[src/rtl/mem_port_arbiter_if.sv]
// Pipeline-side and memory-side signals of the shared memory port.
// The arbiter connects through the master view; the pipeline and RAM through the slave view.
interface mem_port_arbiter_if #(
  parameter int ADDR_W = 32,
  parameter int DATA_W = 32
);
  logic              if_req;
  logic [ADDR_W-1:0] if_addr;
  logic [DATA_W-1:0] if_rdata;
  logic              mem_read;
  logic              mem_write;
  logic [ADDR_W-1:0] mem_addr;
  logic [DATA_W-1:0] mem_wdata;
  logic [DATA_W-1:0] mem_rdata;
  logic              stall;
  logic              ram_req;
  logic              ram_we;
  logic [ADDR_W-1:0] ram_addr;
  logic [DATA_W-1:0] ram_wdata;
  logic [DATA_W-1:0] ram_rdata;
  logic              ram_ack;
  logic              bus_err;

  modport master (
    input  if_req, if_addr, mem_read, mem_write, mem_addr, mem_wdata,
    input  ram_rdata, ram_ack,
    output if_rdata, mem_rdata, stall,
    output ram_req, ram_we, ram_addr, ram_wdata, bus_err
  );

  modport slave (
    output if_req, if_addr, mem_read, mem_write, mem_addr, mem_wdata,
    output ram_rdata, ram_ack,
    input  if_rdata, mem_rdata, stall,
    input  ram_req, ram_we, ram_addr, ram_wdata, bus_err
  );
endinterface

[src/rtl/mem_port_arbiter.sv]
// Shares one variable-latency single-port memory between instruction fetch and
// load/store; data accesses go first and the pipeline stalls until the step completes.
module mem_port_arbiter #(
  parameter int ADDR_W   = 32,
  parameter int DATA_W   = 32,
  parameter int MAX_WAIT = 255
) (
  input logic                clock,
  input logic                reset,
  mem_port_arbiter_if.master bus
);

  localparam int WAIT_W = (MAX_WAIT < 2) ? 1 : $clog2(MAX_WAIT + 1);

  typedef enum logic [1:0] {
    IDLE,
    DATA,
    INSTR
  } state_t;

  state_t              state;
  logic                d_served;
  logic                i_served;
  logic                d_pend;
  logic                i_pend;
  logic                stall;
  logic [WAIT_W-1:0]   wait_cnt;
  logic                timeout;

  logic                ram_req;
  logic                ram_we;
  logic [ADDR_W-1:0]   ram_addr;
  logic [DATA_W-1:0]   ram_wdata;
  logic [DATA_W-1:0]   if_rdata;
  logic [DATA_W-1:0]   mem_rdata;
  logic                bus_err;

  assign d_pend  = (bus.mem_read | bus.mem_write) & ~d_served;
  assign i_pend  = bus.if_req & ~i_served;
  assign stall   = d_pend | i_pend;
  assign timeout = (wait_cnt == WAIT_W'(MAX_WAIT));

  assign bus.stall     = stall;
  assign bus.ram_req   = ram_req;
  assign bus.ram_we    = ram_we;
  assign bus.ram_addr  = ram_addr;
  assign bus.ram_wdata = ram_wdata;
  assign bus.if_rdata  = if_rdata;
  assign bus.mem_rdata = mem_rdata;
  assign bus.bus_err   = bus_err;

  always_ff @(posedge clock) begin
    if (!reset) begin
      state     <= IDLE;
      ram_req   <= 1'b0;
      ram_we    <= 1'b0;
      ram_addr  <= '0;
      ram_wdata <= '0;
      if_rdata  <= '0;
      mem_rdata <= '0;
      d_served  <= 1'b0;
      i_served  <= 1'b0;
      wait_cnt  <= '0;
      bus_err   <= 1'b0;
    end else begin
      case (state)
        IDLE: begin
          wait_cnt <= '0;
          if (d_pend) begin
            state     <= DATA;
            ram_req   <= 1'b1;
            ram_we    <= bus.mem_write;
            ram_addr  <= bus.mem_addr;
            ram_wdata <= bus.mem_wdata;
          end else if (i_pend) begin
            state    <= INSTR;
            ram_req  <= 1'b1;
            ram_we   <= 1'b0;
            ram_addr <= bus.if_addr;
          end else begin
            ram_req <= 1'b0;
          end
        end
        DATA, INSTR: begin
          if (bus.ram_ack) begin
            state   <= IDLE;
            ram_req <= 1'b0;
            ram_we  <= 1'b0;
            if (state == DATA) begin
              d_served <= 1'b1;
              if (!ram_we) mem_rdata <= bus.ram_rdata;
            end else begin
              i_served <= 1'b1;
              if_rdata <= bus.ram_rdata;
            end
          end else if (timeout) begin
            state   <= IDLE;
            ram_req <= 1'b0;
            ram_we  <= 1'b0;
            bus_err <= 1'b1;
            if (state == DATA) begin
              d_served  <= 1'b1;
              mem_rdata <= '1;
            end else begin
              i_served <= 1'b1;
              if_rdata <= '1;
            end
          end else begin
            wait_cnt <= wait_cnt + WAIT_W'(1);
          end
        end
        default: begin
          state   <= IDLE;
          ram_req <= 1'b0;
          ram_we  <= 1'b0;
        end
      endcase

      // Placed after the case so a step ending on this edge also discards a
      // served flag being set by a transfer whose request already dropped.
      if (!stall) begin
        d_served <= 1'b0;
        i_served <= 1'b0;
      end
    end
  end

endmodule

[src/flat_wrapper.sv]
// flat-port wrapper written by rule: the top's interface ports become plain ports
module mem_port_arbiter_flat 
#(
  parameter int ADDR_W   = 32,
  parameter int DATA_W   = 32,
  parameter int MAX_WAIT = 255
)
  (clock, reset, bus_if_req, bus_if_addr, bus_mem_read, bus_mem_write, bus_mem_addr, bus_mem_wdata, bus_ram_rdata, bus_ram_ack, bus_if_rdata, bus_mem_rdata, bus_stall, bus_ram_req, bus_ram_we, bus_ram_addr, bus_ram_wdata, bus_bus_err);
  mem_port_arbiter_if #(.ADDR_W(ADDR_W), .DATA_W(DATA_W)) bus_i ();
  input logic clock;
  input logic reset;
  input wire logic [$bits(bus_i.if_req)-1:0] bus_if_req;
  input wire logic [$bits(bus_i.if_addr)-1:0] bus_if_addr;
  input wire logic [$bits(bus_i.mem_read)-1:0] bus_mem_read;
  input wire logic [$bits(bus_i.mem_write)-1:0] bus_mem_write;
  input wire logic [$bits(bus_i.mem_addr)-1:0] bus_mem_addr;
  input wire logic [$bits(bus_i.mem_wdata)-1:0] bus_mem_wdata;
  input wire logic [$bits(bus_i.ram_rdata)-1:0] bus_ram_rdata;
  input wire logic [$bits(bus_i.ram_ack)-1:0] bus_ram_ack;
  output wire logic [$bits(bus_i.if_rdata)-1:0] bus_if_rdata;
  output wire logic [$bits(bus_i.mem_rdata)-1:0] bus_mem_rdata;
  output wire logic [$bits(bus_i.stall)-1:0] bus_stall;
  output wire logic [$bits(bus_i.ram_req)-1:0] bus_ram_req;
  output wire logic [$bits(bus_i.ram_we)-1:0] bus_ram_we;
  output wire logic [$bits(bus_i.ram_addr)-1:0] bus_ram_addr;
  output wire logic [$bits(bus_i.ram_wdata)-1:0] bus_ram_wdata;
  output wire logic [$bits(bus_i.bus_err)-1:0] bus_bus_err;
  assign bus_i.if_req = bus_if_req;
  assign bus_i.if_addr = bus_if_addr;
  assign bus_i.mem_read = bus_mem_read;
  assign bus_i.mem_write = bus_mem_write;
  assign bus_i.mem_addr = bus_mem_addr;
  assign bus_i.mem_wdata = bus_mem_wdata;
  assign bus_i.ram_rdata = bus_ram_rdata;
  assign bus_i.ram_ack = bus_ram_ack;
  assign bus_if_rdata = bus_i.if_rdata;
  assign bus_mem_rdata = bus_i.mem_rdata;
  assign bus_stall = bus_i.stall;
  assign bus_ram_req = bus_i.ram_req;
  assign bus_ram_we = bus_i.ram_we;
  assign bus_ram_addr = bus_i.ram_addr;
  assign bus_ram_wdata = bus_i.ram_wdata;
  assign bus_bus_err = bus_i.bus_err;
  mem_port_arbiter #(.ADDR_W(ADDR_W), .DATA_W(DATA_W), .MAX_WAIT(MAX_WAIT)) u_core (.clock(clock), .reset(reset), .bus(bus_i));
endmodule
[config.mk]
export PLATFORM = asap7
export DESIGN_NAME = mem_port_arbiter_flat
export DESIGN_NICKNAME = d
export VERILOG_FILES = /design/src/rtl/mem_port_arbiter_if.sv /design/src/rtl/mem_port_arbiter.sv /design/src/flat_wrapper.sv
export SDC_FILE = /design/constraint.sdc
export NUM_CORES = 1
export LEC_CHECK = 0
export ABC_AREA = 1
export BUFFER_PORTS_ARGS = -buffer_cell BUFx2_ASAP7_75t_R
export CAP_MARGIN = 20
export CORE_MARGIN = 2
export CORE_UTILIZATION = 35
export CORNER = BC
export DETAILED_ROUTE_END_ITERATION = 10
export MAX_ROUTING_LAYER = M5
export PLACE_DENSITY = 0.6
export SYNTH_ARGS = -nofsm -noshare
export SYNTH_HDL_FRONTEND = slang
export SYNTH_SLANG_ARGS = --single-unit
[constraint.sdc]
# times in ps, capacitances in fF
create_clock -name clock -period 210 [get_ports clock]
set_clock_uncertainty 15 [all_clocks]
set_input_delay 42 -clock clock [delete_from_list [all_inputs] [get_ports clock]]
set_output_delay 42 -clock clock [all_outputs]
set_load 5 [all_outputs]
* After elaboration in Yosys (flattened, before gate mapping)
Index checks and enable logic that the tools add are counted.
** Storage, ports and cells
- Bits in registers :: 143
- Input bits :: 134
- Logic and storage cells :: 75
** Cells by class
- Add/sub/neg operators :: 1
- Equal/unequal tests :: 8
- Muxes and demuxes :: 33
- Bitwise operators :: 8
- Reductions and logical operators :: 14
** Operators with widths (number)
- $mux W32 :: 11
- $mux W8 :: 2
- $pmux W8 S2 :: 1
- $mux W1 :: 12
- $reduce_and A2 Y1 :: 5
- $reduce_and A3 Y1 :: 3
- $add A8 B1 Y8 const B :: 1
- $eq A8 B8 Y1 const B :: 1
- $mux W2 :: 4
- $ne A2 B2 Y1 const B :: 3
- $reduce_bool A2 Y1 :: 3
- $not A1 Y1 :: 4
- $pmux W1 S2 :: 2
- $pmux W2 S2 :: 1
- $reduce_and A4 Y1 :: 1
- $ne A3 B1 Y1 const B :: 1
- $ne A3 B2 Y1 const B :: 1
- $and A1 B1 Y1 :: 2
- $eq A2 B1 Y1 const B :: 1
- $eq A2 B2 Y1 const B :: 1
- $logic_not A2 Y1 :: 1
- $or A1 B1 Y1 :: 2
- $reduce_or A2 Y1 :: 1

* Depth between registers and ports, before layout
Gate-level depths: netlist (run 1).
- Depth after elaboration :: 5
- Mapped depth :: 7

* Least setup slack after synthesis (run 1)
OpenSTA, ideal clock, no wires.
- Kind :: reg2reg
- Start point :: register u_core.d_served
- End point :: register u_core.ram_addr[22] (netlist: u_core.bus.ram_addr[22])
- Library setup time :: 15.1 ps
- Arrival :: 172.9 ps
- Data required time :: 179.9 ps
- Path slack :: 7.1 ps
- Cell stages (with the launch flop) :: 8
- Path buffers :: 2
- Cell sequence :: DFFHQNx1 -> OAI21x1 -> NAND2x2 -> NAND2x1 -> BUFx3 -> BUFx3 -> AOI21x1 -> OA21x2
** Between the ends
- Longest elaborated chain between the ends :: 4
- Elaborated cells between the ends (all ways) :: 5
- Classes of those cells :: 1 x mux; 2 x bitwise; 2 x reduce/logical
** Ends and longest elaborated chain
- start, declared :: RTL line mem_port_arbiter.sv:22 : logic d_served;
- start signal, assigned :: RTL line mem_port_arbiter.sv:61 : d_served <= 1'b0;
- start signal, assigned :: RTL line mem_port_arbiter.sv:90 : d_served <= 1'b1;
- start signal, assigned :: RTL line mem_port_arbiter.sv:102 : d_served <= 1'b1;
- $not A1 Y1 * :: RTL line mem_port_arbiter.sv:38 : assign d_pend = (bus.mem_read | bus.mem_write) & ~d_served;
- $and A1 B1 Y1 * :: RTL line mem_port_arbiter.sv:38
- $reduce_bool A2 Y1 (no line)
- $reduce_and A2 Y1 (no line)
- end signal, assigned :: RTL line mem_port_arbiter.sv:73 : ram_addr <= bus.mem_addr;
- end signal, assigned :: RTL line mem_port_arbiter.sv:79 : ram_addr <= bus.if_addr;
- end, declared :: RTL line mem_port_arbiter.sv:32 : logic [ADDR_W-1:0] ram_addr;
Mark *: on every way between the ends. The rest lies on a longest branch, timed or not.
A chain may end at the register's enable or synchronous reset.

* Worst setup path in the final report (run 1)
- Start point :: register u_core.d_served
- End point :: output bus_stall
** Between the ends
- Longest elaborated chain between the ends :: 3
** Ends and longest elaborated chain
- $not A1 Y1 :: RTL line mem_port_arbiter.sv:38
- $and A1 B1 Y1 :: RTL line mem_port_arbiter.sv:38
- $or A1 B1 Y1 :: RTL line mem_port_arbiter.sv:40 : assign stall = d_pend | i_pend;
- end, declared :: RTL line flat_wrapper.sv:22 : output wire logic [$bits(bus_i.stall)-1:0] bus_stall;
Every way passes these cells.

==> reports/results.md, run 1 <==
Detailed routing
- 0 — remaining antenna violation count after routing
- 366 um — routed wl M4
- 7877 — routed vias
- 0 — Remaining DRCs
- 1.05 mm — M3 WL
- 4 — number of detailed-route iterations in the first pass
- 99 — DRT iter0 DRCs
- 5.82 — via density per instance
- 2.59 mm — total wirelength of the detailed-routed design
- 1.91 um — routed wire length per instance
- 1.03 mm — M2 wire length

Placement
- 1172 — total placed cells including tap cells
- 1.96 mm — Post-DP HPWL
- 265 — IO Port Bufs
- 0.577 — RePlAce Congestion

Floorplanning
- 430 um2 — overall die area
- 20.7 um — Die H
- 266 — number of top-level design ports
- 61 — placement row count
- 275 um2 — core area
- 35.7% — starting utilization of the core area
- 20.7 um — chip width

Yosys
- 0.122 um2 — Post-Synthesis Mean Instance Area
- INVx1_ASAP7_75t_R — dominant cell by count in the synthesized netlist
- 10.4% — simple-gate share of the synthesized area
- 143 — register bit total from synthesis
- 801 — synthesized instance count
- DFFHQNx1_ASAP7_75t_R — prevailing post-synth register cell
- 34.2% — fraction of the mapped netlist area in compound gates
- 1 — count of synthesis-stage warnings from yosys
- INVx1_ASAP7_75t_R, DFFHQNx1_ASAP7_75t_R, AOI21x1_ASAP7_75t_R, OA21x2_ASAP7_75t_R, AO21x1_ASAP7_75t_R — most used standard cells in the synthesized netlist
- DFFHQNx1_ASAP7_75t_R — biggest area consumer among synthesized cells
- DFFHQNx1_ASAP7_75t_R, AOI21x1_ASAP7_75t_R, OA21x2_ASAP7_75t_R — largest cells by area after synthesis
- 98.1 um2 — Post-Syn Area
- 0.490% — XOR/XNOR Fraction of Synth Area
- 0% — asr flop ratio synth
- 42.5% — Seq/Total Area, Yosys
- compound AO/OA/AOI/OAI gates — main combinational cell family by area after synthesis
- 19 — post-synthesis cell type count
- 42.5% — area share of the largest cell type after synthesis
- 0% — post-synthesis share of cell area spent on full adders, half adders and majority gates
- 935 — Post-Synthesis Net Count

Worst setup path
- 150 ps — arrival time worst endpoint
- 153 ps — Critical Path RT
- 7 — FF-to-FF path depth
- reg -> out — Critical Setup Path Class
- 2 — maximum net fanout on the critical path
- u_core.bus.mem_rdata[20] — end of the worst register-to-register path
- u_core.d_served — source of the critical timing path
- output port — category of the worst setup path capture point
- 12 ps — setup slack, reg-to-reg
- u_core.wait_cnt[1] — FF-to-FF Start
- flop — startpoint type of the worst setup path

Timing
- 98.8% — fraction of the cycle the final worst path needs
- 207 ps — shortest clock period the worst path allows after layout
- 147 ps — Slew @ Worst Pin
- 4.82 GHz — fmax
- true — RSZ-0062 raised after global routing
- 53.9% — worst max-slew margin expressed relative to the limit
- 0 — max-slew violation total from the final report
- 0 — Setup violations, final
- 0 — Fin. Hold Viols
- 2.46 ps — final worst hold slack

Layout
- 1353 — total number of nets in the final design
- 40.7% — Area growth syn-to-layout
- 1454 — Filler Cells Inserted
- 0 — Antenna diodes
- 51.1% — share of layout cells above drive strength 1
- 1353 — non-filler cells in the finished layout

Global routing
- 70 — pin count of the biggest net entering global routing
- 3.92 mm — wire length of the first global-routing pass
- 9.23% — GRT Total Usage
- 0 — overflow left after global routing
- 7462 — number of global-route vias before repair

Clock tree
- 143 — total clock sinks
- 4 — H-tree depth
- done — TritonCTS clock tree
- 62 ps — worst skew pair latency
- 12 ps — clock input transition at the sequential cells of the worst setup and hold paths
- 2 — clock tree buffer depth
- BUFx4_ASAP7_75t_R — clk root buf
- 17 — Inserted Clock Buffers

Min path
- u_core.bus.if_rdata[30] — hold worst-path end
- 5 — Hold Path Stages
- bus_ram_rdata[30] — hold path start
- in -> reg — path category of the worst min-delay check

Run status
- complete, no violations — status

Flow run
- 0 — MaxCap Viol Count

Pwr
- 27900 nW/um2 — pwr dens
- 0.0821 uW — Leakage
- 8.88 mV — worst vdd rail ir drop

## through the flow
step                setup WS (ps)  power, uW  TNS, ps  instance area (um2)  util [%]
finish                       2.52       3850        0                  138      50.2
global route                -6.82       3970    -6.82                  138      50.2
CTS                         -2.23       3860    -2.23                  135      49.2
detailed placement          -3.67       2630    -25.2                  121      44.0
global placement           -0.393       2630    -1.14                  121      44.0
floorplan                    7.08       2310        0                 98.1         -
## layer usage
layer	part of all wire, %	GRT usage [%]
M7	0	-
M6	0	-
M5	5.2	2.30
M4	14	5.39
M3	41	12.0
M2	40	15.5
## worst max-delay path, cell delays in order, from the launching register on
cell and delay [ps]:
DFFHQNx1_ASAP7_75t_R 43, OAI21x1_ASAP7_75t_R 17, NAND2x2_ASAP7_75t_R 12, BUFx6f_ASAP7_75t_R 15
## area by class of cell
cell class	count	area (um2)	share of cell area (%)
clock buffer	23	5.26	3.81
clock inverter	8	0.729	0.528
inverter	176	7.73	5.60
multi-input combinational	431	44.3	32.1
sequential	143	41.7	30.2
tap	122	3.56	2.58
timing repair buffer	450	34.8	25.2
## sequential cells by signal, summed over array words and instances (netlist names), 2 cells and up
register              cells
u_core.bus.if_rdata      32
u_core.bus.mem_rdata     32
u_core.bus.ram_addr      32
u_core.bus.ram_wdata     32
u_core.state              2
u_core.wait_cnt           8
## report_power, final
part           switching [uW]  internal [uW]  leakage (uW)
registers                95.3           1280        0.0232
clock network             450            739       0.00568
logic                     727            552        0.0532
total                    1270           2570        0.0821
## cell usage in the layout (no fill, tap or decap), types with 13 or more instances in the layout
master,instances
BUFx2_ASAP7_75t_R,403
INVx1_ASAP7_75t_R,174
DFFHQNx1_ASAP7_75t_R,143
AOI21x1_ASAP7_75t_R,112
OA21x2_ASAP7_75t_R,100
AO21x1_ASAP7_75t_R,64
NOR2x1_ASAP7_75t_R,44
OAI21x1_ASAP7_75t_R,40
AND2x2_ASAP7_75t_R,35
BUFx3_ASAP7_75t_R,32
NAND2x1_ASAP7_75t_R,19
BUFx10_ASAP7_75t_R,16
BUFx6f_ASAP7_75t_R,13
## worst max path at each step
stage / cells after the start / slack (ps) / endpoint
3_5_place_dp: 7 / -4 / u_core.bus.mem_rdata[16]
5_1_grt: 3 / -7 / bus_stall
6_report: 3 / 3 / bus_stall
2_1_floorplan: 7 / 7 / u_core.bus.ram_addr[22]
3_3_place_gp: 7 / -0.4 / u_core.bus.mem_rdata[18]
4_1_cts: 3 / -2 / bus_stall
## cells by family after synthesis
group / Yosys count
AO/OA/AOI/OAI: 316
XOR/XNOR: 3
buffers and inverters: 227
flip-flops: 143
AND/OR/NAND/NOR: 112
## what timing repair did
action	4_1_cts	5_1_grt
hold buffers	109	30
hold endpoints to repair	130	27
gates resized for setup	4	1
pin swaps	1	4
setup buffers	6	6
setup endpoints to repair	11	26
(Power assumes the default switching activity.)
==> run 2, diff against run 1 <==
CORE_ASPECT_RATIO = 1.75   (was not set)
==> reports/results.md, run 2 (synthesized netlist as in run 1, its figures left out) <==
Run status
- complete, no violations — status

Timing
- 0 — Fin. Hold Viols, unchanged
- 0 — Setup violations, final, unchanged
- 4.92 GHz — fmax, +2.1%
- 0 — max-slew violation total from the final report, unchanged
- 65.7% — worst max-slew margin expressed relative to the limit, +12 points
- 203 ps — shortest clock period the worst path allows after layout, -4.36 ps
- 0 ps — Total Neg Setup Slack, unchanged
- 3.74 ps — final worst hold slack, +1.29 ps
- 110 ps — Slew @ Worst Pin, -37.7 ps
- 96.7% — fraction of the cycle the final worst path needs, -2.1 points
- true — RSZ-0062 raised after global routing

Global routing
- 44 — pin count of the biggest net entering global routing, -37%
- 7620 — number of global-route vias before repair, +2.1%
- 0 — overflow left after global routing, unchanged
- 9.41% — GRT Total Usage, +0.19 points
- 3.98 mm — wire length of the first global-routing pass, +1.5%

Floorplanning
- 81 — placement row count, +33%
- 436 um2 — overall die area, +1.2%
- 266 — number of top-level design ports, unchanged
- 275 um2 — core area, +0.13%
- 35.7% — starting utilization of the core area, -0.045 points
- 16.7 um — chip width, -20%
- 26.1 um — Die H, +26%

Worst setup path
- 2 — maximum net fanout on the critical path, unchanged
- output port — category of the worst setup path capture point
- NAND2x1 > NAND2x2 > BUFx6f — list of cells traversed by the critical path
- 39 ps — highest cell delay on the worst timing path, -4 ps
- 146 ps — arrival time worst endpoint, -4 ps
- flip-flops — Largest delay share family, worst path
- flop — startpoint type of the worst setup path
- 153 ps — Critical Path RT, about the same
- 1 — number of buffers and inverters on the critical path, unchanged
- reg -> out — Critical Setup Path Class
- DFFHQNx1_ASAP7_75t_R — Critical Path Slowest Stage Cell

Pwr
- 30000 nW/um2 — pwr dens, +7.7%
- 32.0% — switch share, -1.1 points
- 2800 uW — Internal, +8.9%
- 33.5% — sequential cell fraction of total power, -2.3 points
- 8.76 mV — worst vdd rail ir drop, -1.4%
- 0.0813 uW — Leakage, -1.0%
- 30.4% — combinational cell fraction of total power, -2.9 points
- 1320 uW — switching pwr, +3.6%
- 36.1% — clock group share of total power, +5.2 points

Detailed routing
- 7631 — routed vias, -3.1%
- 5.65 — via density per instance, -3.0%
- 2.58 mm — total wirelength of the detailed-routed design, -0.31%
- 4 — number of detailed-route iterations in the first pass, unchanged
- 116 — DRT iter0 DRCs, +17%
- 0 — remaining antenna violation count after routing, unchanged
- 1.91 um — routed wire length per instance, -0.16%
- 0 — Remaining DRCs, unchanged

Clock tree
- done — TritonCTS clock tree
- 4 — H-tree depth, unchanged
- 143 — total clock sinks, unchanged
- 11 ps — clock input transition at the sequential cells of the worst setup and hold paths, about the same
- 17 — Inserted Clock Buffers, unchanged
- 60 ps — worst skew pair latency, -2 ps
- 2 — clock tree buffer depth, unchanged
- BUFx8_ASAP7_75t_R — clk root buf

Layout
- 137 um2 — cell area after layout, -0.50%
- 1351 — non-filler cells in the finished layout, -0.15%
- 1310 — total number of nets in the final design, -3.2%
- 40.0% — Area growth syn-to-layout
- 49.9% — share of the core filled with cells in the final layout, -0.31 points
- BUFx2_ASAP7_75t_R, INVx1_ASAP7_75t_R, DFFHQNx1_ASAP7_75t_R — most frequent cells in the layout
- BUFx2_ASAP7_75t_R — leading cell type in the layout, fill and taps excluded
- 49.4% — share of layout cells above drive strength 1, -1.7 points
- 0 — Antenna diodes, unchanged

Placement
- 2.02 mm — Post-DP HPWL, +3.2%
- 1217 — total placed cells including tap cells, +3.8%
- 0.609 — RePlAce Congestion, +5.6%
- 265 — IO Port Bufs, unchanged
- 122 um2 — instance area at placement, +1.0%

Min path
- in -> reg — path category of the worst min-delay check

Flow run
- 0 — MaxCap Viol Count, unchanged

==> run 2: timing repair <==
action                                 4_1_cts  5_1_grt
gates resized for setup                      3        0
hold buffers                                98        0
endpoints found under the hold margin      129        0
setup buffers                                4        1
pin swaps                                    2        2
gates cloned                                 0        0
setup endpoints to repair                    1        1
==> run 2: cell type report <==
cell class	count	area (um2)
Tap cell	162	4.72
Timing Repair Buffer	407	31.1
Inverter	176	7.73
Clock inverter	8	0.744
Clock buffer	24	7.03
Sequential cell	143	41.7
Multi-Input combinational cell	431	44.3
Fill cell	1454	138
==> run 2: worst paths after layout <==
path | end | slack, ps | start | cells past startpoint
worst min register to register | u_core.bus.if_rdata[18] | 21 | u_core.bus.if_rdata[18] | 1
worst min-delay path | u_core.bus.ram_wdata[1] | 4 | bus_mem_wdata[1] | 4
worst max register to register | u_core.bus.mem_rdata[16] | 7 | u_core.wait_cnt[1] | 7
worst max-delay path | bus_stall | 7 | u_core.i_served | 3
==> run 2: worst reg2reg max path, stage by stage (launching register included) <==
cell and delay (ps):
DFFHQNx1_ASAP7_75t_R 48, NOR2x2_ASAP7_75t_R 14, NAND2x2_ASAP7_75t_R 13, OAI21x1_ASAP7_75t_R 17, NAND2x2_ASAP7_75t_R 24, BUFx3_ASAP7_75t_R 31
OAI21x1_ASAP7_75t_R 14, AOI21x1_ASAP7_75t_R 13
==> run 2: power by group through the flow <==
stage	Clock, uW	Combinational, uW	Sequential [uW]
final	1490	1250	1380
after global routing	1540	1310	1390
after CTS	1510	1270	1380
after detailed placement	0	1220	1410
after global placement	0	1220	1410
after floorplan	0	905	1400
==> run 2: layer usage <==
metal  routed length (um)  vias up  global-route usage, %
M7                      0        -                      -
M5                    165        0                   3.41
M2                    965     3863                   13.9
M6                      0        0                      -
M4                    301      118                   4.33
M3                   1150      391                   13.9
M1                      -     3259                      -
==> run 2: through the flow <==
step / worst slack [ps] / total power, uW
2_1_floorplan: 7.08 / 2310
3_3_place_gp: 9.44 / 2630
3_5_place_dp: 8.60 / 2630
4_1_cts: 0.600 / 4160
5_1_grt: -0.110 / 4250
6_report: 6.88 / 4120
==> run 3, diff against run 2 <==
CTS_BUF_LIST = BUFx16f_ASAP7_75t_R   (was not set)
==> reports/results.md, run 3 (synthesized netlist as in run 1, its figures left out) <==
Worst setup path
- 221 ps — arrival time worst endpoint, +75 ps
- 12 — maximum net fanout on the critical path, +10
- flop — startpoint type of the worst setup path
- reg -> reg — Critical Setup Path Class
- u_core.wait_cnt[1] — FF-to-FF Start
- u_core.bus.mem_rdata[16] — end of the worst register-to-register path
- u_core.bus.mem_rdata[16] — Setup crit end
- u_core.wait_cnt[1] — source of the critical timing path
- 228 ps — Critical Path RT, +75 ps
- 7 — FF-to-FF path depth, unchanged
- flop — category of the worst setup path capture point
- 7 ps — setup slack, reg-to-reg, about the same

Clock tree
- 10 ps — clock input transition at the sequential cells of the worst setup and hold paths, about the same
- 143 — total clock sinks, unchanged
- done — TritonCTS clock tree
- 4 — H-tree depth, unchanged
- 2 — clock tree buffer depth, unchanged
- BUFx16f_ASAP7_75t_R — clk root buf
- 17 — Inserted Clock Buffers, unchanged
- 48 ps — worst skew pair latency, -12 ps

Timing
- false — RSZ-0062 raised after global routing
- 0 ps — Total Neg Setup Slack, unchanged
- 203 ps — shortest clock period the worst path allows after layout, +0.00891 ps
- 65.1% — worst max-slew margin expressed relative to the limit, -0.57 points
- 0 — Fin. Hold Viols, unchanged
- 96.7% — fraction of the cycle the final worst path needs, about the same
- 4.92 GHz — fmax, about the same
- 0 — Setup violations, final, unchanged
- 112 ps — Slew @ Worst Pin, +1.83 ps
- 0 — max-slew violation total from the final report, unchanged

Layout
- 32.9% — Area growth syn-to-layout
- 44.3 um2 — area used by multi-input combinational logic, unchanged
- BUFx2_ASAP7_75t_R — leading cell type in the layout, fill and taps excluded
- 47.4% — share of the core filled with cells in the final layout, -2.5 points
- 41.7 um2 — Register Area, unchanged
- 1267 — non-filler cells in the finished layout, -6.2%
- 45.5% — share of layout cells above drive strength 1, -3.8 points
- 0 — Antenna diodes, unchanged
- 1513 — Filler Cells Inserted, +4.1%
- 1226 — total number of nets in the final design, -6.4%
- BUFx2_ASAP7_75t_R, INVx1_ASAP7_75t_R, DFFHQNx1_ASAP7_75t_R — most frequent cells in the layout

Pwr
- 0.0766 uW — Leakage, -5.7%
- 3920 uW — total power, -5.0%
- 30000 nW/um2 — pwr dens, +0.10%
- 8.77 mV — worst vdd rail ir drop, about the same

Min path
- bus_mem_wdata[19] — hold path start
- in -> reg — path category of the worst min-delay check

Floorplanning
- 35.7% — starting utilization of the core area, unchanged
- 26.1 um — Die H, unchanged
- 436 um2 — overall die area, unchanged
- 81 — placement row count, unchanged
- 266 — number of top-level design ports, unchanged
- 16.7 um — chip width, unchanged
- 275 um2 — core area, unchanged

Flow run
- 0 — MaxCap Viol Count, unchanged

Placement
- 1217 — total placed cells including tap cells, unchanged
- 0.609 — RePlAce Congestion, unchanged
- 265 — IO Port Bufs, unchanged
- 2.02 mm — Post-DP HPWL, unchanged

Global routing
- 7185 — number of global-route vias before repair, -5.7%
- 44 — pin count of the biggest net entering global routing, unchanged
- 9.15% — GRT Total Usage, -0.27 points
- 3.82 mm — wire length of the first global-routing pass, -3.9%
- 0 — overflow left after global routing, unchanged

Detailed routing
- 7236 — routed vias, -5.2%
- 4 — number of detailed-route iterations in the first pass, unchanged
- 162 — DRT iter0 DRCs, +40%
- 0 — Remaining DRCs, unchanged
- 2.51 mm — total wirelength of the detailed-routed design, -2.6%
- 0 — remaining antenna violation count after routing, unchanged
- 1.98 um — routed wire length per instance, +3.8%
- 5.71 — via density per instance, +1.1%

Run status
- complete, no violations — status

run 3: cell count changes in the layout (fill, tap and decap cells not counted):
cell / change
BUFx3_ASAP7_75t_R: +1
BUFx2_ASAP7_75t_R: -85
BUFx16f_ASAP7_75t_R: +2
BUFx24_ASAP7_75t_R: -1
BUFx4f_ASAP7_75t_R: -1
BUFx12_ASAP7_75t_R: -5
INVx2_ASAP7_75t_R: +6
BUFx8_ASAP7_75t_R: -1
run 3: area by class of cell:
cell class | count | share of cell area [%]
Clock inverter | 14 | 0.839
Inverter | 176 | 5.93
Sequential cell | 143 | 32.0
Timing Repair Buffer | 323 | 19.2
Clock buffer | 18 | 4.43
Tap cell | 162 | 3.62
Multi-Input combinational cell | 431 | 34.0
run 3: what timing repair did:
| action | CTS | global route |
|---|---|---|
| gates cloned | 0 | 0 |
| setup buffers | 4 | 2 |
| setup endpoints to repair | 1 | 1 |
| hold endpoints to repair | 13 | 0 |
| hold buffers | 13 | 0 |
| gates resized for setup | 2 | 1 |
| pin swaps | 2 | 2 |
run 3: how the worst min path moves through the flow:
stage,endpoint,cells after the start
after floorplan,u_core.bus.mem_rdata[23],1
after detailed placement,u_core.bus.if_rdata[24],1
after CTS,u_core.bus.ram_wdata[17],3
after global placement,u_core.bus.if_rdata[20],1
after global routing,u_core.bus.ram_wdata[19],3
final,u_core.bus.ram_wdata[19],3
run 3: layer usage:
metal | wire length [um] | vias up | global-route usage, %
M7 | 0 | - | -
M6 | 0 | 0 | -
M3 | 1070 | 401 | 13.1
M2 | 915 | 3616 | 13.1
M1 | - | 3091 | -
M5 | 196 | 0 | 3.84
M4 | 323 | 128 | 4.72
run 3: critical path, cell delays in order (launching register included):
cell	delay, ps
DFFHQNx1_ASAP7_75t_R	48
NOR2x2_ASAP7_75t_R	14
NAND2x2_ASAP7_75t_R	13
OAI21x1_ASAP7_75t_R	16
NAND2x2_ASAP7_75t_R	24
BUFx3_ASAP7_75t_R	30
OAI21x1_ASAP7_75t_R	12
AOI21x1_ASAP7_75t_R	12
run 3: metrics by stage:
step           area, um2  hold WS [ps]  setup slack, ps
3_5_place_dp         122          21.2             8.60
5_1_grt              130          1.50             1.25
6_report             130          4.99             6.87
3_3_place_gp         122          20.9             9.44
4_1_cts              130        0.0268            0.396
2_1_floorplan       98.1          20.1             7.08
run 3: power breakdown:
part | total (uW) | internal, uW | switching (uW)
clock network | 1320 | 814 | 502
registers | 1380 | 1290 | 95.5
logic | 1220 | 506 | 709
total | 3920 | 2610 | 1310
